[config.mk]
export PLATFORM = asap7
export DESIGN_NAME = digest_squeeze
export DESIGN_NICKNAME = d
export VERILOG_FILES = /design/src/rtl/digest_squeeze.sv
export SDC_FILE = /design/constraint.sdc
export NUM_CORES = 1
export LEC_CHECK = 0
export ABC_AREA = 1
export BUFFER_PORTS_ARGS = -buffer_cell BUFx2_ASAP7_75t_R
export CORE_AREA = 1 1 56.3 56.5
export CORNER = TC
export DETAILED_ROUTE_END_ITERATION = 8
export DIE_AREA = 0 0 57.3 57.5
export PLACE_DENSITY = 0.34
export REMOVE_ABC_BUFFERS = 1
export SKIP_CTS_REPAIR_TIMING = 1
export SLEW_MARGIN = 20
export SYNTH_ARGS = -nofsm -noshare
export SYNTH_HDL_FRONTEND = slang
export SYNTH_SLANG_ARGS = --single-unit
[constraint.sdc]
# times in ps, capacitances in fF
create_clock -name clk -period 850 [get_ports clk]
set_clock_uncertainty 5 [all_clocks]
set_input_delay 0 -clock clk [delete_from_list [all_inputs] [get_ports clk]]
set_output_delay 0 -clock clk [all_outputs]
set_load 0.5 [all_outputs]
[src/rtl/digest_squeeze.sv]
// digest_squeeze: streams the first 4..8 lanes of a post-permutation Keccak
// state as 64-bit words with valid/ready handshaking, byte enables for the
// truncated SHA3-224 tail, a last-word flag and a one-cycle done pulse.
module digest_squeeze (
  input  logic          clk,
  input  logic          rst,
  input  logic [1599:0] sqz_in_state,
  input  logic [1:0]    sqz_mode,
  input  logic          sqz_start,
  input  logic          sqz_out_ready,
  output logic          sqz_busy,
  output logic [63:0]   sqz_out_word,
  output logic          sqz_out_valid,
  output logic          sqz_out_last,
  output logic [7:0]    sqz_out_keep,
  output logic          sqz_done
);

  typedef enum logic [1:0] {IDLE, SEND, DONE} state_t;

  state_t      r_state;
  logic [63:0] r_lane [0:7];
  logic [1:0]  r_mode;
  logic [2:0]  r_idx;
  logic        r_busy;
  logic [63:0] r_out_word;
  logic        r_out_valid;
  logic        r_out_last;
  logic [7:0]  r_out_keep;
  logic        r_done;

  logic [63:0] w_in_lane [0:7];
  logic [2:0]  w_last_idx;
  logic [2:0]  w_next_idx;
  logic        w_next_last;
  logic [63:0] w_next_word;
  logic [7:0]  w_next_keep;
  logic        w_unused_upper;

  // Only lanes 0..7 can ever form a digest; the rest of the state is dropped.
  assign w_unused_upper = ^sqz_in_state[1599:512];

  genvar gi;
  generate
    for (gi = 0; gi < 8; gi = gi + 1) begin : g_lane
      assign w_in_lane[gi] = sqz_in_state[64*gi +: 64];
    end
  endgenerate

  // Index of the final word for the captured digest length.
  always_comb begin
    w_last_idx = 3'd3;
    case (r_mode)
      2'b00:   w_last_idx = 3'd7;
      2'b01:   w_last_idx = 3'd5;
      default: w_last_idx = 3'd3;
    endcase
  end

  // Presentation of the word that follows the current one, so outputs stay registered.
  always_comb begin
    w_next_idx  = r_idx + 3'd1;
    w_next_last = (w_next_idx == w_last_idx);
    w_next_word = r_lane[w_next_idx];
    w_next_keep = 8'hFF;
    if (w_next_last && (r_mode == 2'b10)) begin
      // SHA3-224 ends half-way through its fourth lane.
      w_next_word = {32'h0, r_lane[w_next_idx][31:0]};
      w_next_keep = 8'h0F;
    end
  end

  // Control FSM: capture in IDLE, stream in SEND, pulse done in DONE.
  always_ff @(posedge clk) begin
    if (rst) begin
      r_state     <= IDLE;
      r_mode      <= 2'b00;
      r_idx       <= 3'd0;
      r_busy      <= 1'b0;
      r_out_word  <= 64'h0;
      r_out_valid <= 1'b0;
      r_out_last  <= 1'b0;
      r_out_keep  <= 8'h00;
      r_done      <= 1'b0;
      for (int i = 0; i < 8; i++) r_lane[i] <= 64'h0;
    end else begin
      case (r_state)
        IDLE: begin
          r_done <= 1'b0;
          if (sqz_start) begin
            for (int i = 0; i < 8; i++) r_lane[i] <= w_in_lane[i];
            r_mode      <= sqz_mode;
            r_idx       <= 3'd0;
            r_state     <= SEND;
            r_busy      <= 1'b1;
            // Word 0 is never the last word, so it is always a full lane.
            r_out_word  <= w_in_lane[0];
            r_out_valid <= 1'b1;
            r_out_keep  <= 8'hFF;
            r_out_last  <= 1'b0;
          end
        end
        SEND: begin
          if (sqz_out_ready) begin
            if (r_idx == w_last_idx) begin
              r_state     <= DONE;
              r_out_word  <= 64'h0;
              r_out_valid <= 1'b0;
              r_out_keep  <= 8'h00;
              r_out_last  <= 1'b0;
              r_done      <= 1'b1;
            end else begin
              r_idx       <= w_next_idx;
              r_out_word  <= w_next_word;
              r_out_keep  <= w_next_keep;
              r_out_last  <= w_next_last;
            end
          end
        end
        DONE: begin
          r_done  <= 1'b0;
          r_busy  <= 1'b0;
          r_state <= IDLE;
        end
        default: r_state <= IDLE;
      endcase
    end
  end

  assign sqz_busy      = r_busy;
  assign sqz_out_word  = r_out_word;
  assign sqz_out_valid = r_out_valid;
  assign sqz_out_last  = r_out_last;
  assign sqz_out_keep  = r_out_keep;
  assign sqz_done      = r_done;

endmodule

==> reports/summary.txt, run 1 <==
Most frequent cells in the layout -> 1,417 x BUFx2, 594 x INVx1, 587 x DFFHQNx1, 514 x AO22x1, 273 x NAND2x1
F_max -> 1750 MHz
Commonest non-fill, non-tap cell in the layout -> BUFx2
First-pass GRT wire length -> 21.1 mm
Worst setup path start -> r_idx[0]
Period minus WS final -> 571 ps
Gr usage total -> 5.68%
Initial core utilization -> 12.9%
Placed cell areas -> 445 sq um
PwrDens -> 4140 nW/um^2
Post-Synthesis Cells -> 2,992
I/O pin cnt -> 1,682
Yosys warning total -> 1
Crit-path cells -> NAND2x1 -> INVx4 -> BUFx6f -> AO21x1 -> NAND3x1 -> NAND3x1 -> AOI21x1
Setup slack, reg-to-reg -> 279 ps
Seq/Total Area, Yosys -> 43.4%
Slew headroom -> 9.07%
CTS Buf Count -> 40
Syn Area/Cell -> 0.132 sq um
Failing checks -> hold timing
Maximum VDD drop -> 1820 uV
Tcrit/Tclk final -> 67.1%
Clk pin slew, worst setup/hold paths -> 16 ps
Pwr Total -> 2190 uW
Hold slack -> -77.5 ps
Die height -> 57.5 microns
Setup CP Type -> flip-flop to flip-flop
Drt pass-1 iters -> 4
CP Buf/Inv Count -> 2
Worst r2r path cells -> 7
Std-Cell Rows -> 205
Layout area overhead -> 34.2%
#FFs+latches synth -> 589
DP HPWL -> 11.6 mm
Post-synth top area cell -> DFFHQNx1
Final Cell Area -> 531 sq um
Worst-margin pin slew -> 291 ps
WL M2 -> 7.23 mm
Final Max Slew Viols -> 0
CP max-delay cell -> NAND2x1
Setup TNS Final -> 0 ps
Clock sink total -> 589
Die width -> 57.3 microns
Iter 0 DRT Violations -> 306
Leak Pwr -> 0.450 uW
Yosys top cell area share -> 43.4%
Clk root buf -> BUFx16f
Hold path startpoint -> sqz_in_state[114]
Via count -> 32,100
Pre-CTS setup slack -> 250 ps
Max FO, Critical Path -> 41
Reg2reg end -> sqz_out_word[8]
Antenna Cells -> 0
Die area -> 3290 sq um
H-tree depth -> 2
Final nets -> 5,873
Hold Vio Cnt, Final -> 587
Status -> finished, violations left
Capture point of the worst path -> sqz_out_word[8]
Worst min path class -> input pin to flip-flop
Core ar. -> 3060 sq um
M3 wire length -> 6.41 mm
Setup violators final -> 0
Post-Synthesis Cell Area -> 395 sq um
PortBufs -> 593
WL final -> 16.4 mm
Arrival time worst endpoint -> 638 ps
Gr ovfl total -> 0
Via/cell ratio -> 6.55
Max Cap Viol -> 0
Layout cell share with drive strength beyond 1 -> 37.4%
CTS tree -> done
Largest net degree at the start of global routing -> 126
Yosys cell types -> 20
Worst setup margin -> 279 ps
Critical Path End Type -> flip-flop
Final Util -> 17.4%
CP peak stage delay -> 124 ps
Max clock buf depth -> 3
ANT nets after route -> 0
CP Data Required Time -> 917 ps
Crit path top cell by count -> NAND3x1
Drt drc -> 0
GPL Wtd Cong -> 0.551
Main area contributors after synthesis -> DFFHQNx1 43%, AO22x1 17%, INVx1 6.6%
FF-to-FF Start -> r_idx[0]
Clk Latency, worst-skew pair -> 93 ps
M4 WL post-DR -> 2.06 mm
Crit. path cell count -> 7
Routed wire per std cell -> 3.34 microns
RSZ-0062 raised after global routing -> no
Vias in the first global route -> 25,700
CP delay by family, top -> simple AND/OR/NAND/NOR gates
CP Launch Type -> flip-flop
worst min path at each step:
stage | end | depth (start not counted) | slack (ps)
3_3_place_gp | r_lane[4][55] | 2 | 19
6_report | r_lane[1][50] | 2 | -77
3_5_place_dp | r_lane[7][2] | 2 | 19
4_1_cts | r_lane[1][41] | 2 | -98
5_1_grt | r_lane[2][63] | 2 | -84
2_1_floorplan | r_idx[1] | 1 | -10
power by group:
part           internal [uW]  total (uW)  switching, uW  leakage [uW]
logic                    183         388            205         0.284
clock network            528         875            347        0.0333
registers                900         931           31.3         0.133
total                   1610        2190            583         0.450
area by class of cell:
class                      instances  area, sq um
sequential                       589          172
timing repair buffer            1470          112
fill                           12700         2530
tap                              617         18.0
inverter                         601         26.5
clock inverter                    10         2.19
multi-input combinational       1565          180
clock buffer                      59         19.9
per-stage QoR:
step | instances | hold WS, ps
floorplan | 2755 | -10.3
finish | 4911 | -77.5
CTS | 4082 | -98.2
global placement | 4012 | 18.6
global route | 4911 | -83.7
detailed placement | 4013 | 18.8
routing by layer:
| layer | up-vias | global-route usage (%) | share of wire [%] |
|---|---|---|---|
| M1 | 12400 | - | - |
| M5 | 4 | 1.63 | 4.3 |
| M6 | 0 | 0 | 0 |
| M4 | 315 | 3.90 | 13 |
| M3 | 1482 | 9.08 | 39 |
| M7 | - | 0 | 0 |
| M2 | 17900 | 13.6 | 44 |
cell families after synthesis:
kind of cell | Yosys count | synth area share [%]
xor gates and xnor gates | 2 | 0.0811
and+or+nand+nor | 518 | 13.0
buffers and inverters | 838 | 11.1
DFF | 589 | 43.4
AOI/OAI and AO/OA | 1045 | 32.4
registers in the layout, summed over array words and instances (netlist names), 2 cells and up:
register,cells
r_state,2
r_lane,512
sqz_out_keep,2
r_idx,3
r_mode,2
sqz_out_word,64
synth_stat cells (all sizes together):
master    n
NAND2   273
AOI22    47
OR3       3
AOI21   170
OAI21   134
BUF     237
NAND3    83
AND3      3
AND2      3
AO21     97
OAI22    31
AND5      1
OA21     52
DFFHQN  589
XOR2      2
AO22    514
INV     601
NOR2    152
No activity file was read; power rests on OpenSTA's default activity.
==> run 2: changes to the inputs <==
Clock period 850 ps to 600 ps, I/O delays scaled along.
==> reports/summary.txt, run 2 (same netlist as run 1, synthesis figures left out) <==
Status -> finished, violations left
Failing checks -> hold timing
Worst setup path start -> r_idx[1]
Hold Vio Cnt, Final -> 587 (unchanged)
Reg2reg end -> sqz_out_word[62]
Leak Pwr -> 0.446 uW (-0.93%)
Setup slack, reg-to-reg -> 164 ps (-116 ps)
ANT nets after route -> 0 (unchanged)
DP HPWL -> 11.7 mm (+0.78%)
CP Data Required Time -> 667 ps (-250 ps)
CP max-delay cell -> DFFHQNx3
Pre-CTS setup slack -> 145 ps (-105 ps)
I/O pin cnt -> 1,682 (unchanged)
Routed wire per std cell -> 3.33 microns (-0.34%)
Worst-margin pin slew -> 210 ps (-80.7 ps)
Most flops, register -> r_lane
PortBufs -> 593 (unchanged)
Hold path startpoint -> sqz_in_state[209]
First-pass GRT wire length -> 21.1 mm (about the same)
Final Util -> 17.3% (-0.070 points)
F_max -> 2290 MHz (+31%)
Crit-path cells -> NOR2x2 -> BUFx6f -> INVx2 -> BUFx6f -> OAI22x1 -> OAI21x1 -> NAND2x1 -> NAND2x1 -> AOI21x1
FF-to-FF Start -> r_idx[1]
Die width -> 57.3 microns (unchanged)
Layout area overhead -> 33.6%
Initial core utilization -> 12.9% (unchanged)
Hold slack -> -76.0 ps (+1.50 ps)
CP Buf/Inv Count -> 3 (+1)
Setup CP Type -> flip-flop to flip-flop
Max FO, Critical Path -> 29 (-29%)
Final nets -> 5,884 (+0.19%)
Clk Latency, worst-skew pair -> 89 ps (-4 ps)
Largest register FFs -> 512 (unchanged)
Vias in the first global route -> 25,700 (-0.21%)
Worst setup margin -> 164 ps (-116 ps)
Final Max Slew Viols -> 0 (unchanged)
RSZ-0062 raised after global routing -> no
Largest net degree at the start of global routing -> 136 (+7.9%)
PwrDens -> 5790 nW/um^2 (+40%)
CP Launch Type -> flip-flop
CP delay by family, top -> buffers and inverters
Capture point of the worst path -> sqz_out_word[62]
Setup violators final -> 0 (unchanged)
CTS tree -> done
Gr usage total -> 5.66% (-0.012 points)
Max Cap Viol -> 0 (unchanged)
CP peak stage delay -> 87 ps (-37 ps)
Pwr Total -> 3060 uW (+40%)
Layout cell share with drive strength beyond 1 -> 37.6% (+0.17 points)
Placed cells -> 4,029 (+0.40%)
Hold Crit Depth -> 2 (unchanged)
Clk pin slew, worst setup/hold paths -> 17 ps (about the same)
Drt pass-1 iters -> 4 (unchanged)
Die height -> 57.5 microns (unchanged)
Clk root buf -> BUFx16f
GPL Wtd Cong -> 0.545 (-1.2%)
WL final -> 16.4 mm (about the same)
Worst min path class -> input pin to flip-flop
Max clock buf depth -> 3 (unchanged)
Most frequent cells in the layout -> 1,424 x BUFx2, 594 x INVx1, 587 x DFFHQNx1, 514 x AO22x1, 273 x NAND2x1
Via/cell ratio -> 6.58 (+0.49%)
Core ar. -> 3060 sq um (unchanged)
Maximum VDD drop -> 2490 uV (+37%)
Worst r2r path cells -> 9 (+2)
Via count -> 32,400 (+0.74%)
Slew headroom -> 34.3% (+25 points)
Critical Path End Type -> flip-flop
Arrival time worst endpoint -> 503 ps (-135 ps)
Die area -> 3290 sq um (unchanged)
Clock sink total -> 589 (unchanged)
Gr ovfl total -> 0 (unchanged)
Std-Cell Rows -> 205 (unchanged)
Crit. path cell count -> 9 (+2)
CTS Buf Count -> 39 (-2.5%)
Period minus WS final -> 436 ps (-134 ps)
Non-Filler Instances -> 4,923 (+0.24%)
Drt drc -> 0 (unchanged)
Commonest non-fill, non-tap cell in the layout -> BUFx2
H-tree depth -> 2 (unchanged)
Tcrit/Tclk final -> 72.7% (+5.6 points)
Iter 0 DRT Violations -> 294 (-3.9%)
Antenna Cells -> 0 (unchanged)
[run 2: cell types whose count changed in the layout (fill, tap and decap cells not counted), sizes merged]
cell     before   now
INV         606   605
CKINVDC       5     3
BUF        1529  1544
[run 2: worst min path at each step]
stage,end,slack (ps)
2_1_floorplan,r_idx[1],-10
3_3_place_gp,r_lane[4][39],19
3_5_place_dp,r_lane[4][39],19
4_1_cts,r_lane[5][49],-98
5_1_grt,r_lane[4][62],-84
6_report,r_lane[3][17],-76
[run 2: per-stage QoR]
step,area (sq um),TNS (ps),hold slack [ps]
2_1_floorplan,378,-371797,-10.3
3_3_place_gp,446,0,18.5
3_5_place_dp,447,0,18.8
4_1_cts,468,0,-97.7
5_1_grt,528,0,-83.5
6_report,528,0,-76.0
[run 2: cell type report]
type | instances | area, sq um
Clock buffer | 62 | 19.4
Clock inverter | 7 | 1.47
Fill cell | 12700 | 2530
Inverter | 601 | 26.5
Multi-Input combinational cell | 1565 | 180
Sequential cell | 589 | 172
Tap cell | 617 | 18.0
Timing Repair Buffer | 1482 | 111
[run 2: worst register-to-register path, stage delays in order (launching register included)]
cell and delay, ps:
DFFHQNx3 87, NOR2x2 35, BUFx6f 45, INVx2 77, BUFx6f 54, OAI22x1 40, OAI21x1 22, NAND2x1 24
NAND2x1 13, AOI21x1 18
[run 2: power by group]
group	total, uW	switching [uW]	internal [uW]
clock	1200	478	719
sequential	1320	41.7	1270
combinational	548	293	255
[run 2: metal layers]
metal | wire length [microns] | vias to the layer above | part of all wire (%) | GRT usage (%)
M7 | 0 | - | 0 | 0
M3 | 6320 | 1483 | 39 | 8.76
M1 | - | 12500 | - | -
M5 | 738 | 2 | 4.5 | 1.81
M6 | 0 | 0 | 0 | 0
M2 | 7590 | 18100 | 46 | 14.0
M4 | 1760 | 323 | 11 | 3.65
==> run 3: changes to the inputs <==
Clock period 600 ps to 427 ps, I/O delays scaled along.
==> reports/summary.txt, run 3 (same netlist as run 1, synthesis figures left out) <==
Status -> finished, violations left
Failing checks -> hold timing, slew limit
Iter 0 DRT Violations -> 305 (+3.7%)
ANT nets after route -> 0 (unchanged)
Filler Cells Inserted -> 12,700 (+0.10%)
GPL Wtd Cong -> 0.553 (+1.6%)
Routed wire per std cell -> 3.33 microns (about the same)
Crit. path cell count -> 5 (-4)
RSZ-0062 raised after global routing -> no
Final Max Slew Viols -> 41 (+41)
Pre-CTS setup slack -> 54.0 ps (-90.6 ps)
Initial core utilization -> 12.9% (unchanged)
Worst r2r path cells -> 5 (-4)
FF-to-FF Start -> r_state[1]
Core ar. -> 3060 sq um (unchanged)
Max FO, Critical Path -> 121 (+320%)
CP Launch Type -> flip-flop
Slew headroom -> -10.6% (-45 points)
CP peak stage delay -> 80 ps (-7 ps)
Final nets -> 5,919 (+0.59%)
Max clock buf depth -> 3 (unchanged)
Worst setup path start -> r_state[1]
Layout cell share with drive strength beyond 1 -> 38.1% (+0.50 points)
Worst setup margin -> 0.593 ps (-163 ps)
PortBufs -> 593 (unchanged)
Hold Vio Cnt, Final -> 588 (+0.17%)
Crit-path cells -> AND3x1 -> AND2x2 -> BUFx24 -> AO22x1 -> BUFx2
Commonest non-fill, non-tap cell in the layout -> BUFx2
PwrDens -> 8180 nW/um^2 (+41%)
Vias in the first global route -> 25,500 (-0.51%)
Most flops, register -> r_lane
CP Buf/Inv Count -> 2 (-1)
DP HPWL -> 12.2 mm (+4.8%)
Most frequent cells in the layout -> 1,427 x BUFx2, 594 x INVx1, 587 x DFFHQNx1, 514 x AO22x1, 273 x NAND2x1
Setup slack, reg-to-reg -> 0.6 ps (-163 ps)
F_max -> 2350 MHz (+2.3%)
Setup CP Type -> flip-flop to flip-flop
Maximum VDD drop -> 4110 uV (+65%)
CP max-delay cell -> AO22x1
I/O pin cnt -> 1,682 (unchanged)
Setup violators final -> 0 (unchanged)
Gr usage total -> 5.71% (+0.047 points)
CP delay by family, top -> simple AND/OR/NAND/NOR gates
Critical Path End Type -> flip-flop
Hold Crit Depth -> 2 (unchanged)
Leak Pwr -> 0.454 uW (+1.9%)
Clock sink total -> 589 (unchanged)
Clk pin slew, worst setup/hold paths -> 19 ps (+2 ps)
WL final -> 16.5 mm (+0.65%)
Hold slack -> -76.5 ps (-0.585 ps)
Worst-margin pin slew -> 354 ps (+144 ps)
Worst min path class -> input pin to flip-flop
Std-Cell Rows -> 205 (unchanged)
Setup TNS Final -> 0 ps (unchanged)
Drt drc -> 0 (unchanged)
CTS tree -> done
Via count -> 32,200 (-0.59%)
Clk root buf -> BUFx16f
Tcrit/Tclk final -> 99.9% (+27 points)
Die width -> 57.3 microns (unchanged)
Gr ovfl total -> 0 (unchanged)
Die area -> 3290 sq um (unchanged)
Via/cell ratio -> 6.49 (-1.3%)
CP Data Required Time -> 507 ps (-160 ps)
Layout area overhead -> 34.8%
Max Cap Viol -> 0 (unchanged)
Die height -> 57.5 microns (unchanged)
First-pass GRT wire length -> 21.2 mm (+0.50%)
Period minus WS final -> 426 ps (-9.95 ps)
Reg2reg end -> r_lane[5][7]
Clk Latency, worst-skew pair -> 95 ps (+6 ps)
Final Util -> 17.4% (+0.16 points)
H-tree depth -> 2 (unchanged)
Arrival time worst endpoint -> 506 ps (+3 ps)
CTS Buf Count -> 39 (unchanged)
Antenna Cells -> 0 (unchanged)
Hold path startpoint -> sqz_in_state[423]
Drt pass-1 iters -> 4 (unchanged)
Largest register FFs -> 512 (unchanged)
Largest net degree at the start of global routing -> 135 (-0.74%)
Hold Path End -> r_lane[6][39]
[run 3: cell count changes in the layout (fill, tap and decap cells not counted), moves of 2 or more]
cell	delta
BUFx24	+4
INVx3	+3
BUFx6f	+14
BUFx3	+17
BUFx2	+3
BUFx4f	-3
BUFx10	-2
[run 3: power breakdown]
| group | switching [uW] | total [uW] | internal [uW] |
|---|---|---|---|
| logic | 415 | 783 | 368 |
| clock network | 687 | 1730 | 1040 |
| registers | 59.7 | 1850 | 1790 |
[run 3: worst max path at each step]
| stage | end | slack (ps) |
|---|---|---|
| 3_3_place_gp | sqz_out_word[34] | 53 |
| 2_1_floorplan | sqz_out_word[37] | -1693 |
| 4_1_cts | sqz_out_word[22] | 43 |
| 5_1_grt | sqz_out_word[60] | 18 |
| 6_report | r_lane[5][7] | 0.6 |
| 3_5_place_dp | sqz_out_word[41] | 54 |
[run 3: layout make-up]
| type | instances | area, sq um | share of cell area, % |
|---|---|---|---|
| multi-input cells | 1565 | 180 | 33.7 |
| repair buffers | 1517 | 115 | 21.7 |
| well taps | 617 | 18.0 | 3.37 |
| flip-flops and latches | 589 | 172 | 32.2 |
| inverters | 601 | 26.5 | 4.97 |
| clock inverters | 10 | 1.81 | 0.339 |
| clock buffers | 59 | 19.7 | 3.70 |
[run 3: metrics by stage]
step | cell area, sq um | total power (uW) | std cells
3_5_place_dp | 450 | 2560 | 4058
6_report | 533 | 4360 | 4958
4_1_cts | 472 | 4280 | 4127
3_3_place_gp | 450 | 2560 | 4057
5_1_grt | 533 | 4510 | 4958
2_1_floorplan | 378 | 2350 | 2755
[run 3: metal layers]
metal / vias to the layer above / track usage, % / routed length, microns / share of wire (%)
M7: - / 0 / 0 / 0
M1: 12500 / - / - / -
M3: 1402 / 9.12 / 6540 / 40
M5: 0 / 1.61 / 601 / 3.6
M6: 0 / 0 / 0 / 0
M2: 18000 / 14.1 / 7590 / 46
M4: 292 / 3.60 / 1770 / 11
